## src/rtl/arb2_32.sv

```systemverilog
// Two-requester, 32-bit packet arbiter driving a registered valid/ready output bus.
// Define ARB2_32_LOCK_EN to hold the grant across multi-beat packets (LAST-delimited).
module arb2_32 (
    input  logic        CLK,
    input  logic        RST_N,
    input  logic        REQ0,
    input  logic [31:0] IN0,
    input  logic        LAST0,
    input  logic        REQ1,
    input  logic [31:0] IN1,
    input  logic        LAST1,
    output logic        GNT0,
    output logic        GNT1,
    output logic [31:0] Y,
    output logic        Y_VALID,
    input  logic        Y_READY,
    output logic        S0
);

    localparam int unsigned DATA_W = 32;

    typedef enum logic [1:0] {
        IDLE = 2'd0,
        OWN0 = 2'd1,
        OWN1 = 2'd2
    } state_e;

    state_e              state_q, state_d;
    logic                ptr_q, ptr_d;
    logic [DATA_W-1:0]   y_q, y_d;
    logic                y_valid_q, y_valid_d;

    state_e              eff_state_c;
    logic                eff_ptr_c;
    logic                ld_c;
    logic                sel_c;
    logic                gnt0_c;
    logic                gnt1_c;
    logic                last0_c;
    logic                last1_c;

`ifdef ARB2_32_LOCK_EN
    assign last0_c = LAST0;
    assign last1_c = LAST1;
`else
    // Without locking every beat closes its packet; LAST inputs are don't-care.
    logic unused_last;
    assign unused_last = LAST0 ^ LAST1;
    assign last0_c     = 1'b1;
    assign last1_c     = 1'b1;
`endif

    // Output register may load when empty or being drained this edge.
    assign ld_c = (!y_valid_q || Y_READY) && RST_N;

    // Selection; while reset is asserted behave as the reset state (IDLE, PTR=1).
    always_comb begin
        eff_state_c = RST_N ? state_q : IDLE;
        eff_ptr_c   = RST_N ? ptr_q   : 1'b1;
        sel_c       = 1'b0;
        case (eff_state_c)
            OWN0:    sel_c = 1'b0;
            OWN1:    sel_c = 1'b1;
            default: begin
                if (REQ0 && REQ1) begin
                    sel_c = !eff_ptr_c;
                end else begin
                    sel_c = REQ1;
                end
            end
        endcase
    end

    assign gnt0_c = ld_c && !sel_c && REQ0;
    assign gnt1_c = ld_c &&  sel_c && REQ1;

    assign GNT0    = gnt0_c;
    assign GNT1    = gnt1_c;
    assign S0      = sel_c;
    assign Y       = y_q;
    assign Y_VALID = y_valid_q;

    // Data path and packet-ownership next state.
    always_comb begin
        state_d   = state_q;
        ptr_d     = ptr_q;
        y_d       = y_q;
        y_valid_d = y_valid_q;

        if (ld_c) begin
            if (gnt0_c) begin
                y_d       = IN0;
                y_valid_d = 1'b1;
            end else if (gnt1_c) begin
                y_d       = IN1;
                y_valid_d = 1'b1;
            end else begin
                y_valid_d = 1'b0;
            end
        end

        if (gnt0_c) begin
            if (last0_c) begin
                state_d = IDLE;
                ptr_d   = 1'b0;
            end else begin
                state_d = OWN0;
            end
        end else if (gnt1_c) begin
            if (last1_c) begin
                state_d = IDLE;
                ptr_d   = 1'b1;
            end else begin
                state_d = OWN1;
            end
        end
    end

    // Synchronous reset drops any held beat and the packet lock.
    always_ff @(posedge CLK) begin
        if (!RST_N) begin
            state_q   <= IDLE;
            ptr_q     <= 1'b1;
            y_q       <= DATA_W'(0);
            y_valid_q <= 1'b0;
        end else begin
            state_q   <= state_d;
            ptr_q     <= ptr_d;
            y_q       <= y_d;
            y_valid_q <= y_valid_d;
        end
    end

endmodule
```

## config.mk

```make
export PLATFORM = asap7
export DESIGN_NAME = arb2_32
export DESIGN_NICKNAME = d
export VERILOG_FILES = /design/src/rtl/arb2_32.sv
export SDC_FILE = /design/constraint.sdc
export NUM_CORES = 1
export LEC_CHECK = 0
export BUFFER_PORTS_ARGS = -buffer_cell BUFx2_ASAP7_75t_R
export CORE_UTILIZATION = 40
export CORNER = TC
export CTS_BUF_LIST = BUFx8_ASAP7_75t_R BUFx16f_ASAP7_75t_R
export DETAILED_ROUTE_END_ITERATION = 8
export PLACE_DENSITY = 0.67
export SYNTH_ARGS = -nofsm -noshare
export SYNTH_HDL_FRONTEND = slang
export SYNTH_SLANG_ARGS = --single-unit
```

## constraint.sdc

```tcl
# times in ps, capacitances in fF
create_clock -name CLK -period 245 [get_ports CLK]
set_input_delay 12.25 -clock CLK [delete_from_list [all_inputs] [get_ports CLK]]
set_output_delay 12.25 -clock CLK [all_outputs]
set_load 10 [all_outputs]
```

==> results.json, run 1 <==
{
  "outcome": "completed",
  "power_density_nw_per_um2": 12100,
  "drv_slew": 0,
  "max_freq_ghz": 4.18,
  "ant_nets": 0,
  "cp_num_buf_inv": 2,
  "fin_crit_sh_pct": 97.6,
  "final.setup.worst_slack_ps": 5.93,
  "rsz0062_at_grt": "false",
  "grt_pass1_wl_um": 1290,
  "syn_nets": 313,
  "grt_pass1_vias": 2883,
  "cts_tree": "done",
  "setup_violations": 0,
  "worstSkewPairLatency_ps": 47,
  "insertedDiodeCount": 0,
  "drc": 0,
  "dr.first_iter.drc_count": 24,
  "synth_seq_area_share_pct": 27.2,
  "hold_viol_final": 0,
  "maxCapViolCount": 0,
  "overflow": 0,
  "cts_buffer_depth": 2,
  "wl_m3_um": 388,
  "htreeDepth": 2,
  "p_total_uw": 566,
  "max_stage_delay_ps": 55,
  "synthesis.area_um2": 36.4,
  "die_w_um": 11.5,
  "dp_hpwl_um": 631,
  "drive_gt1_share_pct": 68.1,
  "cts_sinks": 34,
  "m4_length_um": 72,
  "fin_tns_setup_ps": 0,
  "synth_area_per_cell_um2": 0.150,
  "final_common_cell": "BUFx2",
  "root_buffer": "BUFx8",
  "numPlacedInstances": 406,
  "grt_max_degree": 33,
  "cts_buffers": 5,
  "wl_um": 818,
  "num_io_pins": 107,
  "dieArea_um2": 133,
  "endpoint_kind": "output pin",
  "grt_usage_pct": 7.52,
  "crit_fanout": 16,
  "clk_pin_slew_ps": 16,
  "wire_per_inst_um": 1.97,
  "maxSlewHeadroom_pct": 78.0,
  "worstPathRequired_ps": 233,
  "cp.arrival_ps": 227,
  "die_h_um": 11.5,
  "first_pass_iters": 2,
  "via_count": 2794,
  "fin_nets": 415,
  "worst_pin_slew_ps": 70.4,
  "crit_type": "flip-flop to output pin",
  "path_delay_family": "buffers and inverters",
  "routedLengthm2_um": 299,
  "place_congestion": 0.512,
  "place_worst_setup_slack_ps": 19.8,
  "peakVddDrop_mv": 4.58,
  "portBuffers": 104,
  "num_rows": 35,
  "synth-seq-cells": 34,
  "final_cell_mix": "BUFx2 (102), OA31x2 (64), INVx1 (35)",
  "crit_chain": "OA21x2, BUFx3, AND3x1, BUFx3",
  "p_leak_uw": 0.0369,
  "synth_cells": 242,
  "synth_cell_types": 18,
  "yosys_warnings": 1,
  "initial_utilization_pct": 40.5,
  "via_per_inst": 6.73,
  "worstSetupStartpointType": "flip-flop",
  "cp_common_cell": "BUFx3",
  "critical_path.slowest_cell": "DFFHQNx1",
  "period_minus_slack_ps": 239,
  "core_area_um2": 89.8,
  "hold_path.class": "input pin to flip-flop",
  "syn_to_final_growth_pct": 28.6,
  "final_cells": 415,
  "clock_skew_ps": 1.38
}
## area by class of cell
type                    count  area, µm²
clock buffers               7       1.37
well taps                  70       2.04
repair buffers            124       9.77
inverters                  36       1.59
multi-input cells         143       22.1
clock inverters             1     0.0583
flip-flops and latches     34       9.91
fillers                   510       43.0
## registers in the layout, summed over array words and instances, names as in the netlist
name,flops
Y,32
Y_VALID,1
ptr_q,1
## routing by layer
metal	part of all wire, %	global-route usage (%)	up-vias
M7	0	0	-
M6	0	0	0
M5	7.0	3.53	0
M4	8.8	3.20	66
M3	47	15.4	167
M2	37	14.5	1460
M1	-	-	1101
## power by group
part | internal, µW | switching, µW
clock network | 112 | 62.3
registers | 183 | 4.15
logic | 85.0 | 120
total | 379 | 187
## path summary, 6_finish.rpt
| kind | startpoint | endpoint | slack (ps) | depth (start not counted) |
|---|---|---|---|---|
| setup / recovery | Y_VALID$_SDFFE_PN0P_ | GNT0 | 6 | 4 |
| hold / removal | IN0[20] | Y[20]$_SDFFE_PN0P_ | 3 | 3 |
| setup reg to reg | Y_VALID$_SDFFE_PN0P_ | Y[16]$_SDFFE_PN0P_ | 16 | 5 |
| hold reg to reg | Y[13]$_SDFFE_PN0P_ | Y[13]$_SDFFE_PN0P_ | 90 | 3 |
## worst reg2reg max path: cells and delay by family, from the launching register on
family,cells,stage delay [ps]
AO/OA/AOI/OAI,3,101
buffers and inverters,2,64
flip-flops,1,54
## repair_timing
action,CTS,global route
pin swaps,0,0
hold buffers,0,0
setup buffers,1,0
setup endpoints to repair,2,2
gates resized for setup,0,2
## Yosys cell counts
master    instances  area share, %
OR3x1             1           0.24
BUFx2            13            2.6
NOR2x1            1           0.24
AND4x1           32            9.0
OA31x2           64             38
OA21x2           34            9.5
OAI21x1           2           0.64
BUFx6f            8            3.2
BUFx3             8            1.9
AND2x2            2           0.48
DFFHQNx1         34             27
INVx2             1           0.16
NAND2x1           1           0.24
AND3x1            2           0.48
OA221x2           1           0.64
AO21x1            2           0.48
INVx1            35            4.2
AO21x2            1           0.28
## cell families (layout without fill, tap and decap cells)
family | after synthesis | after routing | share of synthesized area (%)
flops | 34 | 34 | 27.2
buf+inv | 65 | 168 | 12.1
simple gates | 39 | 39 | 10.7
compound gates | 104 | 104 | 50.0
## per-stage QoR
stage	area [µm²]	util, %	hold slack [ps]
after floorplan	36.4	-	35.8
after global placement	45.3	50.4	55.2
after detailed placement	45.3	50.4	55.5
after CTS	46.8	52.1	3.13
after global routing	46.8	52.1	2.61
final	46.8	52.1	3.45
Power figures use the tool's default switching activity.
==> run 2: changes to the inputs <==
- CORE_ASPECT_RATIO: default -> 1.5
==> results.json, run 2 (synthesized netlist as in run 1, its figures left out) <==
{
  "num_io_pins": 107,
  "hold_path_startpoint": "IN0[13]",
  "p_leak_uw": 0.0365,
  "first_pass_iters": 4,
  "drv_slew": 0,
  "hold_path_depth": 3,
  "routedLengthm2_um": 264,
  "insertedDiodeCount": 0,
  "worstPathRequired_ps": 233,
  "ff2ff_setup_slack_ps": 12,
  "cts_buffers": 5,
  "drc": 0,
  "grt_pass1_wl_um": 1330,
  "largest_reg_flops": 32,
  "fin_tns_setup_ps": 0,
  "dieArea_um2": 134,
  "via_count": 2831,
  "worstSetupStartpointType": "flip-flop",
  "fin_nets": 414,
  "endpoint_kind": "output pin",
  "rr_startpoint": "Y_VALID$_SDFFE_PN0P_",
  "grt_max_degree": 35,
  "worstSkewPairLatency_ps": 47,
  "power_density_nw_per_um2": 11200,
  "outcome": "completed",
  "drive_gt1_share_pct": 68.0,
  "htreeDepth": 2,
  "portBuffers": 104,
  "clock_skew_ps": 2.03,
  "grt_usage_pct": 7.80,
  "reg2regPathDepth": 5,
  "wire_per_inst_um": 2.00,
  "setup_violations": 0,
  "cts_buffer_depth": 2,
  "hold_path.class": "input pin to flip-flop",
  "crit_fanout": 34,
  "root_buffer": "BUFx8",
  "place_area_um2": 45.5,
  "wl_um": 854,
  "grt_pass1_vias": 2918,
  "worst_pin_slew_ps": 84.7,
  "ant_nets": 0,
  "dr.first_iter.drc_count": 26,
  "final_common_cell": "BUFx2",
  "power_switching_uw": 186,
  "combPwrFrac_pct": 39.1,
  "num_rows": 42,
  "m4_length_um": 72,
  "cts_sinks": 34,
  "period_minus_slack_ps": 237,
  "place_congestion": 0.517,
  "core_area_um2": 87.6,
  "dp_hpwl_um": 631,
  "peakVddDrop_mv": 3.21,
  "max_freq_ghz": 4.22,
  "overflow": 0,
  "fin_crit_sh_pct": 96.8,
  "die_h_um": 13.7,
  "cts_tree": "done",
  "via_per_inst": 6.61,
  "switching_share_pct": 35.2,
  "crit_type": "flip-flop to output pin",
  "seqPwrFrac_pct": 35.5,
  "p_int_uw": 342,
  "die_w_um": 9.79,
  "wl_m3_um": 419,
  "maxSlewHeadroom_pct": 73.5,
  "hold_viol_final": 0,
  "initial_utilization_pct": 41.6,
  "rsz0062_at_grt": "false",
  "hold_end": "Y[13]$_SDFFE_PN0P_",
  "syn_to_final_growth_pct": 29.0,
  "final_cell_mix": "BUFx2 (102), OA31x2 (64), INVx1 (35)",
  "maxCapViolCount": 0,
  "reg2reg_to": "Y[13]$_SDFFE_PN0P_",
  "clk_pin_slew_ps": 15,
  "cp.arrival_ps": 225,
  "fin_area_um2": 47.0,
  "clkPwrFrac_pct": 25.4
}
run 2: worst max-delay path, cell delays in order (launching register included):
cell and delay [ps]:
DFFHQNx1 59, OA21x2 31, BUFx12f 25, AND3x1 31, BUFx6f 25
run 2: what timing repair did:
action,CTS,global route
setup endpoints to repair,2,2
hold endpoints to repair,0,0
gates resized for setup,3,5
setup buffers,1,1
hold buffers,0,0
run 2: how the worst max path moves through the flow:
stage                          from                 end  slack [ps]  depth (start not counted)
2_1_floorplan    ptr_q$_SDFFE_PN1P_   Y[4]$_SDFFE_PN0P_          26                          4
5_1_grt        Y_VALID$_SDFFE_PN0P_                GNT0         0.7                          4
3_3_place_gp   Y_VALID$_SDFFE_PN0P_  Y[16]$_SDFFE_PN0P_          28                          5
6_report       Y_VALID$_SDFFE_PN0P_                GNT0           8                          4
4_1_cts        Y_VALID$_SDFFE_PN0P_                GNT0         0.6                          4
3_5_place_dp   Y_VALID$_SDFFE_PN0P_  Y[21]$_SDFFE_PN0P_          26                          5
run 2: layer usage:
metal | track usage (%) | part of all wire, % | vias up
M7 | 0 | 0 | -
M6 | 0 | 0 | 0
M5 | 6.17 | 11 | 0
M4 | 2.42 | 8.4 | 82
M3 | 15.9 | 49 | 193
M2 | 13.7 | 31 | 1457
M1 | - | - | 1099
run 2: stage by stage:
stage / cells / util (%) / power (µW) / hold slack (ps) / setup WS [ps]
2_1_floorplan: 242 / - / 354 / 35.8 / 25.9
3_3_place_gp: 418 / 51.9 / 395 / 55.3 / 28.0
3_5_place_dp: 418 / 51.9 / 396 / 55.5 / 26.3
4_1_cts: 427 / 53.3 / 528 / 2.66 / 0.588
5_1_grt: 428 / 53.6 / 541 / 2.35 / 0.673
6_report: 428 / 53.6 / 528 / 3.66 / 7.77
run 2: cell type report:
cell class,instances,area [µm²]
Clock buffer,5,0.875
Multi-Input combinational cell,143,22.1
Timing Repair Buffer,123,9.86
Clock inverter,3,0.190
Tap cell,84,2.45
Inverter,36,1.59
Fill cell,471,40.6
Sequential cell,34,9.91
run 2: power by group through the flow:
stage          Combinational (µW)  Sequential [µW]  Clock (µW)
3_3_place_gp                  203              192           0
2_1_floorplan                 161              192           0
3_5_place_dp                  204              193           0
6_report                      207              187         134
5_1_grt                       213              188         140
4_1_cts                       206              187         135
==> run 3: changes to the inputs <==
==> constraint.sdc (replaced) <==
# times in ps, capacitances in fF
create_clock -name CLK -period 245 [get_ports CLK]
set_input_delay 24.5 -clock CLK [delete_from_list [all_inputs] [get_ports CLK]]
set_output_delay 24.5 -clock CLK [all_outputs]
set_load 10 [all_outputs]
==> results.json, run 3 (synthesized netlist as in run 1, its figures left out) <==
{
  "syn_to_final_growth_pct": 28.8,
  "clk_pin_slew_ps": 15,
  "period_minus_slack_ps": 242,
  "wire_per_inst_um": 2.06,
  "cts_buffer_depth": 2,
  "drv_slew": 0,
  "grt_pass1_wl_um": 1390,
  "first_pass_iters": 6,
  "initial_utilization_pct": 41.6,
  "worstSetupStartpointType": "flip-flop",
  "grt_pass1_vias": 2879,
  "place_area_um2": 45.6,
  "num_rows": 42,
  "rsz0062_at_grt": "true",
  "worst_pin_slew_ps": 104,
  "dp_hpwl_um": 638,
  "endpoint_kind": "output pin",
  "overflow": 0,
  "clock_skew_ps": 2.13,
  "num_io_pins": 107,
  "maxCapViolCount": 0,
  "crit_type": "flip-flop to output pin",
  "power_density_nw_per_um2": 11500,
  "die_w_um": 9.79,
  "peakVddDrop_mv": 3.25,
  "fin_area_um2": 46.9,
  "portBuffers": 104,
  "cts.hold.buffers_added": 0,
  "largest_reg_flops": 32,
  "drive_gt1_share_pct": 67.5,
  "cp.arrival_ps": 217,
  "grt_usage_pct": 8.08,
  "core_area_um2": 87.6,
  "drc": 0,
  "final.setup.worst_slack_ps": 3.08,
  "root_buffer": "BUFx8",
  "dieArea_um2": 134,
  "setup_violations": 0,
  "cts_sinks": 34,
  "hold_path.class": "input pin to flip-flop",
  "fin_crit_sh_pct": 98.7,
  "ant_nets": 0,
  "final_cell_mix": "BUFx2 (102), OA31x2 (64), INVx1 (36)",
  "dr.first_iter.drc_count": 33,
  "htreeDepth": 2,
  "via_per_inst": 6.68,
  "max_freq_ghz": 4.13,
  "worstSkewPairLatency_ps": 47,
  "insertedDiodeCount": 0,
  "via_count": 2846,
  "place_congestion": 0.530,
  "outcome": "completed",
  "maxSlewHeadroom_pct": 67.6,
  "fin_nets": 412,
  "crit_fanout": 7,
  "hold_path_depth": 3,
  "cts_tree": "done",
  "final_common_cell": "BUFx2",
  "reg2regPathDepth": 5,
  "hold_viol_final": 0,
  "die_h_um": 13.7,
  "grt_max_degree": 34,
  "wl_um": 876,
  "p_total_uw": 537,
  "cts_buffers": 5,
  "place_worst_setup_slack_ps": 19.5,
  "worstPathRequired_ps": 221,
  "p_leak_uw": 0.0364
}
-- run 3: final timing paths --
kind,startpoint,to,slack [ps]
hold / removal,IN0[4],Y[4]$_SDFFE_PN0P_,16
hold reg to reg,Y[31]$_SDFFE_PN0P_,Y[31]$_SDFFE_PN0P_,90
setup / recovery,ptr_q$_SDFFE_PN1P_,GNT0,3
setup reg to reg,Y_VALID$_SDFFE_PN0P_,Y[30]$_SDFFE_PN0P_,18
-- run 3: worst max-delay path, stage by stage (launching register included) --
cell	delay, ps
DFFHQNx1	59
NAND2x1	40
AND3x1	31
BUFx2	38
-- run 3: stage by stage --
stage / cells / hold WS (ps) / util (%) / setup TNS [ps]
finish: 426 / 16.0 / 53.5 / 0
global route: 426 / 14.8 / 53.5 / -3.58
floorplan: 242 / 48.1 / - / 0
CTS: 426 / 15.3 / 53.5 / 0
detailed placement: 417 / 67.7 / 52.1 / 0
global placement: 417 / 67.4 / 52.1 / 0
-- run 3: report_power, final --
| part | internal [µW] | switching (µW) | leakage, µW |
|---|---|---|---|
| Sequential | 183 | 4.07 | 0.00769 |
| Clock | 84.7 | 59.2 | 0.00151 |
| Combinational | 84.9 | 121 | 0.0272 |
| Total | 353 | 184 | 0.0364 |
-- run 3: final cells by class --
class / count / area (µm²)
Timing Repair Buffer: 121 / 9.68
Sequential cell: 34 / 9.91
Tap cell: 84 / 2.45
Clock buffer: 6 / 1.05
Fill cell: 470 / 40.7
Inverter: 36 / 1.59
Clock inverter: 2 / 0.102
Multi-Input combinational cell: 143 / 22.1
-- run 3: repair_timing --
action                                  4_1_cts  5_1_grt
resized for setup                             0        2
endpoints found under the setup margin        2        3
pin swaps                                     0        0
setup buffers                                 1        0
-- run 3: routing by layer --
metal | track usage (%) | part of all wire [%] | wire length [µm] | vias up
M3 | 15.8 | 48 | 423 | 196
M4 | 2.39 | 7.6 | 67 | 78
M7 | 0 | 0 | 0 | -
M2 | 15.5 | 34 | 294 | 1477
M6 | 0 | 0 | 0 | 0
M1 | - | - | - | 1095
M5 | 5.96 | 10 | 91 | 0
